<file path="config.mk">
export PLATFORM = asap7
export DESIGN_NAME = vga_sprite_engine
export DESIGN_NICKNAME = d
export VERILOG_FILES = /design/src/rtl/vga_sprite_engine.sv
export SDC_FILE = /design/constraint.sdc
export NUM_CORES = 1
export LEC_CHECK = 0
export BUFFER_PORTS_ARGS = -buffer_cell BUFx2_ASAP7_75t_R
export CORE_MARGIN = 2.5
export CORE_UTILIZATION = 64
export CORNER = TC
export CTS_CLUSTER_SIZE = 40
export DETAILED_ROUTE_END_ITERATION = 7
export PLACE_DENSITY = 0.88
export SYNTH_ARGS = -nofsm -noshare
export SYNTH_HDL_FRONTEND = slang
export SYNTH_SLANG_ARGS = --single-unit
</file>
<file path="constraint.sdc">
# times in ps, capacitances in fF
create_clock -name clk_i -period 980 [get_ports clk_i]
set_clock_uncertainty 10 [all_clocks]
set_input_delay 49 -clock clk_i [delete_from_list [all_inputs] [get_ports clk_i]]
set_output_delay 49 -clock clk_i [all_outputs]
set_load 3 [all_outputs]
</file>
<file path="src/rtl/vga_sprite_engine.sv">
// Bouncing-box sprite overlay for a VGA pixel stream. The box moves diagonally once per frame,
// bounces off the active-area edges, and the colour path adds one pix_ce cycle of latency.
module vga_sprite_engine #(
  parameter int unsigned H_ACTIVE = 640,
  parameter int unsigned V_ACTIVE = 480,
  parameter int unsigned BOX_W    = 32,
  parameter int unsigned BOX_H    = 32,
  parameter int unsigned SPEED    = 2,
  parameter logic [7:0]  BOX_RGB  = 8'b111_000_11,
  parameter logic [7:0]  BG_RGB   = 8'b000_000_00
) (
  input  logic        clk_i,
  input  logic        rst_ni,
  input  logic        pix_ce_i,
  input  logic [10:0] hcount_i,
  input  logic [10:0] vcount_i,
  input  logic        de_i,
  input  logic        hsync_i,
  input  logic        vsync_i,
  input  logic        frame_start_i,
  input  logic        pause_i,
  output logic [2:0]  r_o,
  output logic [2:0]  g_o,
  output logic [1:0]  b_o,
  output logic        hsync_o,
  output logic        vsync_o
);

  localparam logic [11:0] MaxX = 12'(H_ACTIVE - BOX_W);
  localparam logic [11:0] MaxY = 12'(V_ACTIVE - BOX_H);
  localparam logic [11:0] Step = 12'(SPEED);
  localparam logic [11:0] BoxW = 12'(BOX_W);
  localparam logic [11:0] BoxH = 12'(BOX_H);

  typedef enum logic [1:0] {
    StDr = 2'd0,
    StDl = 2'd1,
    StUr = 2'd2,
    StUl = 2'd3
  } dir_e;

  dir_e        dir_q, dir_d;
  logic [10:0] x_pos_q, x_pos_d;
  logic [10:0] y_pos_q, y_pos_d;
  logic [7:0]  rgb_q, rgb_d;
  logic        hsync_q, vsync_q;

  logic        right, down, right_n, down_n;
  logic [11:0] x_ext, y_ext, h_ext, v_ext;
  logic        in_box;

  assign x_ext = {1'b0, x_pos_q};
  assign y_ext = {1'b0, y_pos_q};
  assign h_ext = {1'b0, hcount_i};
  assign v_ext = {1'b0, vcount_i};

  // Position/direction next state; each axis bounces independently, so a corner flips both.
  always_comb begin
    right   = (dir_q == StDr) || (dir_q == StUr);
    down    = (dir_q == StDr) || (dir_q == StDl);
    right_n = right;
    down_n  = down;
    x_pos_d = x_pos_q;
    y_pos_d = y_pos_q;
    dir_d   = dir_q;
    if (pix_ce_i && frame_start_i && !pause_i) begin
      if (right) begin
        if (x_ext + Step >= MaxX) begin
          x_pos_d = MaxX[10:0];
          right_n = 1'b0;
        end else begin
          x_pos_d = 11'(x_ext + Step);
        end
      end else if (x_ext <= Step) begin
        x_pos_d = '0;
        right_n = 1'b1;
      end else begin
        x_pos_d = 11'(x_ext - Step);
      end

      if (down) begin
        if (y_ext + Step >= MaxY) begin
          y_pos_d = MaxY[10:0];
          down_n  = 1'b0;
        end else begin
          y_pos_d = 11'(y_ext + Step);
        end
      end else if (y_ext <= Step) begin
        y_pos_d = '0;
        down_n  = 1'b1;
      end else begin
        y_pos_d = 11'(y_ext - Step);
      end

      unique case ({down_n, right_n})
        2'b11:   dir_d = StDr;
        2'b10:   dir_d = StDl;
        2'b01:   dir_d = StUr;
        default: dir_d = StUl;
      endcase
    end
  end

  // Compare against the registered position, so an update in this cycle is seen next cycle.
  always_comb begin
    in_box = (h_ext >= x_ext) && (h_ext < x_ext + BoxW) &&
             (v_ext >= y_ext) && (v_ext < y_ext + BoxH);
    rgb_d  = '0;
    if (de_i) begin
      rgb_d = in_box ? BOX_RGB : BG_RGB;
    end
  end

  always_ff @(posedge clk_i or negedge rst_ni) begin
    if (!rst_ni) begin
      dir_q   <= StDr;
      x_pos_q <= '0;
      y_pos_q <= '0;
      rgb_q   <= '0;
      hsync_q <= 1'b0;
      vsync_q <= 1'b0;
    end else begin
      dir_q   <= dir_d;
      x_pos_q <= x_pos_d;
      y_pos_q <= y_pos_d;
      if (pix_ce_i) begin
        rgb_q   <= rgb_d;
        hsync_q <= hsync_i;
        vsync_q <= vsync_i;
      end
    end
  end

  assign r_o     = rgb_q[7:5];
  assign g_o     = rgb_q[4:2];
  assign b_o     = rgb_q[1:0];
  assign hsync_o = hsync_q;
  assign vsync_o = vsync_q;

endmodule

</file>
== Word level (Yosys, flattened, before mapping) ==
Index checks and enable logic that the tools add are counted.

* $add $sub $neg: 6
* Eq/ne operators: 5
* Muxes and demuxes: 17
* $lt $le $gt $ge: 8
* Reductions and logical operators: 9

{| class="wikitable"
|+ Operator list
! operator !! number
|-
| 11-bit 2-to-1 mux || 6
|-
| 11-bit by 2-bit adder with 12-bit output, second input constant || 2
|-
| 11-bit by 6-bit adder with 12-bit output, second input constant || 2
|-
| 11-bit by 12-bit less-than comparator with 1-bit output || 2
|-
| 11-bit greater-or-equal comparator || 2
|-
| 11-bit by 2-bit <= comparator with 1-bit output, second input constant || 2
|-
| 11-bit by 2-bit subtractor with 11-bit output, second input constant || 2
|-
| 8-bit 2-to-1 mux || 2
|-
| 12-bit by 10-bit greater-or-equal comparator with 1-bit output, second input constant || 1
|-
| 12-bit by 9-bit greater-or-equal comparator with 1-bit output, second input constant || 1
|-
| 1-bit 2-to-1 mux || 8
|-
| 2-bit equality test, second input constant || 3
|-
| 2-bit case mux with 3 select lines || 1
|-
| 1-bit logical AND || 5
|-
| 2-bit by 1-bit equality test with 1-bit output, second input constant || 2
|-
| 2-bit zero test || 1
|-
| 1-bit logical OR || 2
|-
| 1-bit zero test || 1
|}

* Output and inout bits: 10
* Word-level logic and storage cells: 51
* Register bits after elaboration: 34
* Input bits: 30

== Logic depth before layout (Yosys ltp) ==
* Depth after elaboration: 7
* Mapped depth: 9
* Depth with buffers taken out: 6

== Worst setup path before layout ==
Ideal clock, no wire load.

* Path kind: reg2reg
* Start point: reg x_pos_q[4]
* End point: reg x_pos_q[3]
* Buffers on the path: 3
* Setup time: 8.6 ps
* Data required time: 961.4 ps
* Stages on the path, launching flop included: 10
* Data arrival time: 312.3 ps
* Setup slack: 649.0 ps
* Clock period less this slack: 331.0 ps
* Cells stage by stage: DFFASRHQNx1 > BUFx6f > OR4x1 > BUFx6f > OA211x2 > AO32x1 > BUFx6f > AO32x1 > AND2x2 > AO221x2

* Longest elaborated chain between the ends: 4
* Elaborated cells on any way between the ends: 6
* Classes of those cells: 1 x add/sub; 2 x order compare; 3 x mux

{| class="wikitable"
|+ Ends and longest elaborated chain
! item !! RTL line !! RTL
|-
| from (decl) || 43 || <nowiki>logic [10:0] x_pos_q, x_pos_d;</nowiki>
|-
| from (signal assigned) || 124 || <nowiki>x_pos_q <= x_pos_d;</nowiki>
|-
| 11-bit by 2-bit adder with 12-bit output || -- ||
|-
| 12-bit by 10-bit greater-or-equal comparator with 1-bit output || 68 || <nowiki>if (x_ext + Step >= MaxX) begin</nowiki>
|-
| 11-bit 2-to-1 mux || 68 ||
|-
| 11-bit 2-to-1 mux (*) || 67 || <nowiki>if (right) begin</nowiki>
|}

Mark *: on every way between the ends. The rest lies on a longest branch, timed or not.
A chain may end at the register's enable or synchronous reset.

== Worst setup path in the final report ==
* Start point: reg x_pos_q[5]
* End point: reg x_pos_q[3]

Same word-level chain as after synthesis.

==> results.sh <==
export IMPL_cts_root_to_sink_buffers=2
export IMPL_post_cts_setup_buffers=0
export IMPL_drtPass1Iterations=4
export IMPL_run_status="completed"
export IMPL_areaGrowthSynthToFinish_pct=5.93
export IMPL_required_ps=1023
export IMPL_grt_start_max_net_pins=26
export IMPL_seq_power_share_pct=40.2
export IMPL_die_width_um=13.1
export IMPL_synthDominantAreaCellType="DFFASRHQNx1_ASAP7_75t_R"
export IMPL_design_internal_power_uw=66.7
export IMPL_htreeDepth=1
export IMPL_cap_violations=0
export IMPL_portion_of_the_post_synthesis_area_used_by_sequential_elements_pct=22.6
export IMPL_cts_num_sinks=25
export IMPL_wire_per_inst_um=1.93
export IMPL_core_area_um2=63.0
export IMPL_critical_path_endpoint_type="flip-flop"
export IMPL_timing_critical_path_arrival_ps=449
export IMPL_yosys_warn_count=1
export IMPL_comb_power_share_pct=45.0
export IMPL_vdd_ir_drop_worst_mv=0.864
export IMPL_async_flop_share_pct=100
export IMPL_start_util_pct=66.7
export IMPL_power_switching_fraction_pct=40.8
export IMPL_place_congestion=0.561
export IMPL_critical_path_class="reg -> reg"
export IMPL_dr_total_vias=3377
export IMPL_port_buffers=34
export IMPL_boundaryPins=40
export IMPL_synth_cells=350
export IMPL_route_final_wire_length_um=835
export IMPL_m2Wirelength_um=308
export IMPL_most_frequent_cells_after_synthesis="AO21x1_ASAP7_75t_R (42), BUFx2_ASAP7_75t_R (33), INVx1_ASAP7_75t_R (31)"
export IMPL_grt_pass1_wl_mm=1.34
export IMPL_buffer_cell_driving_the_clock_tree_root="BUFx2_ASAP7_75t_R"
export IMPL_m3_wirelength_um=396
export IMPL_post_route_cells_drive_above_1_share_pct=33.3
export IMPL_count_of_inserted_antenna_diode_cells=0
export IMPL_power_net_switching_uw=45.9
export IMPL_rsz0062_at_grt="no"
export IMPL_grt_remaining_overflow=0
export IMPL_fin_setup_tns_ps=0
export IMPL_route_antenna_remaining_nets=0
export IMPL_drc=0
export IMPL_yosysTopAreaCellShare_pct=22.6
export IMPL_m4RoutedLength_um=95
export IMPL_synth_area_um2=42.0
export IMPL_row_count=29
export IMPL_fmax_mhz=2470
export IMPL_grt_util_all_layers_pct=5.75
export IMPL_maxSlewHeadroom_pct=41.6
export IMPL_report_final_setup_viol=0
export IMPL_share_clk_of_total_power_pct=14.8
export IMPL_grt_pass1_vias=2946
export IMPL_drt_iter0_drc=139
export IMPL_power_density_nw_per_um2=2530
export IMPL_die_area_um2=172
export IMPL_final_nets=406
export IMPL_post_route_util_pct=70.7
export IMPL_cts_tree="done"
export IMPL_cts_buffer_count=3
export IMPL_synthFlopType="DFFASRHQNx1_ASAP7_75t_R"
export IMPL_min_period_over_period_pct=41.4
export IMPL_slew_violations=0
export IMPL_postSynthAreaPerCell_um2=0.120
export IMPL_drt_vias_per_instance=7.80
export IMPL_timing_hold_violations_final=0
export IMPL_die_h_um=13.1
export IMPL_yosys_cell_count_top_type="AO21x1_ASAP7_75t_R"
export IMPL_insertion_delay_ps=50
export IMPL_place_hpwl_um=631
export IMPL_cts_resized=0
export IMPL_finalCriticalPeriod_ps=405
export IMPL_tightest_slew_ps=187
export IMPL_power_leakage_uw=0.0346
export IMPL_postSynthRegisterBits=25
export IMPL_cts_reportedPaths_clkPinSlew_ps=43
export IMPL_critPathMaxFanout=17
export IMPL_synth_cell_types=39
export IMPL_start_kind="flip-flop"
export IMPL_worst_hold_path_type="in -> async"
export IMPL_synth_area_leaders="DFFASRHQNx1_ASAP7_75t_R (23%), AO21x1_ASAP7_75t_R (8.7%), BUFx2_ASAP7_75t_R (5.7%)"
[cells in the final DEF, fill, tap and decap left out, drive strengths merged, types with 7 or more instances in the layout]
cell | Yosys | layout
AO21 | 42 | 42
BUF | 40 | 39
INV | 31 | 31
DFFASRHQN | 25 | 25
TIEHI | 1 | 25
AND3 | 20 | 20
NAND2 | 16 | 16
AND2 | 15 | 15
OA21 | 14 | 14
OA211 | 14 | 14
OR3 | 13 | 13
AO32 | 12 | 12
XOR2 | 12 | 12
NOR2 | 10 | 10
AND4 | 10 | 10
AO221 | 10 | 10
OR2 | 10 | 10
AOI21 | 7 | 7
[registers in the layout, indices dropped and copies added (netlist names)]
name	count
x_pos_q	10
dir_q	2
rgb_q	1
hsync_o	1
vsync_o	1
y_pos_q	10
[final timing paths]
kind	from	end	slack [ps]	cells after the start
worst max-delay path	x_pos_q[5]$_DFFE_PN0P_	x_pos_q[3]$_DFFE_PN0P_	575	6
worst min-delay path	rst_ni	x_pos_q[3]$_DFFE_PN0P_	11	2
worst max register to register	x_pos_q[5]$_DFFE_PN0P_	x_pos_q[3]$_DFFE_PN0P_	575	6
worst min register to register	hsync_o$_DFFE_PN0P_	hsync_o$_DFFE_PN0P_	59	2
max in group asynchronous	rst_ni	y_pos_q[4]$_DFFE_PN0P_	918	2
min in group clk_i	vsync_i	vsync_o$_DFFE_PN0P_	17	3
[layer usage]
metal | vias up | share of wire [%] | track usage, %
M1 | 1297 | - | -
M3 | 254 | 47 | 11.3
M5 | 3 | 4.1 | 1.68
M7 | - | 0 | 0
M2 | 1800 | 37 | 13.8
M6 | 0 | 0.12 | 0
M4 | 23 | 11 | 0.944
[area by class of cell]
type | instances | area (um2)
Multi-Input combinational cell | 252 | 27.8
Fill cell | 347 | 18.5
Sequential cell | 25 | 9.48
Timing Repair Buffer | 35 | 2.55
Tap cell | 58 | 1.69
Inverter | 31 | 1.36
Tie cell | 28 | 1.22
Clock buffer | 4 | 0.423
[metrics by stage]
step	total power (uW)	instances	cell area [um2]	hold WS (ps)	worst slack, ps
floorplan	94.7	376	43.2	17.8	649
global route	117	433	44.5	10.7	570
CTS	112	433	44.5	13.7	581
global placement	95.5	428	44.0	59.7	585
finish	113	433	44.5	11.4	575
detailed placement	96.4	428	44.0	60.6	582
[critical path, cell delays in order (launching register included)]
cell and delay, ps:
DFFASRHQNx1_ASAP7_75t_R 120, OR4x1_ASAP7_75t_R 78, OA211x2_ASAP7_75t_R 43, AO32x1_ASAP7_75t_R 56
AO32x1_ASAP7_75t_R 43, AND2x2_ASAP7_75t_R 20, AO221x2_ASAP7_75t_R 35
[kinds of logic (layout without fill, tap and decap cells)]
| group | count (synthesis) | in the layout | share of synthesized area, % |
|---|---|---|---|
| AO/OA/AOI/OAI | 130 | 130 | 36.5 |
| XOR/XNOR | 18 | 18 | 6.87 |
| adder cells (fa/ha/maj) | 2 | 2 | 0.625 |
| buffers and inverters | 71 | 70 | 11.1 |
| flip-flops | 25 | 25 | 22.6 |
| other | 2 | 28 | 0.208 |
| AND/OR/NAND/NOR | 102 | 102 | 22.2 |
[power groups by stage]
stage	clock network (uW)	registers (uW)	logic, uW
floorplan	0	34.8	59.9
global placement	0	45.9	49.5
detailed placement	0	46.1	50.4
CTS	16.8	45.1	50.5
global route	17.5	46.2	53.2
finish	16.7	45.2	50.7
[what timing repair did]
item	in CTS	in global routing
endpoints found under the setup margin	0	0
hold buffers	1	0
hold endpoints to repair	25	0
No activity file was read; power rests on OpenSTA's default activity.
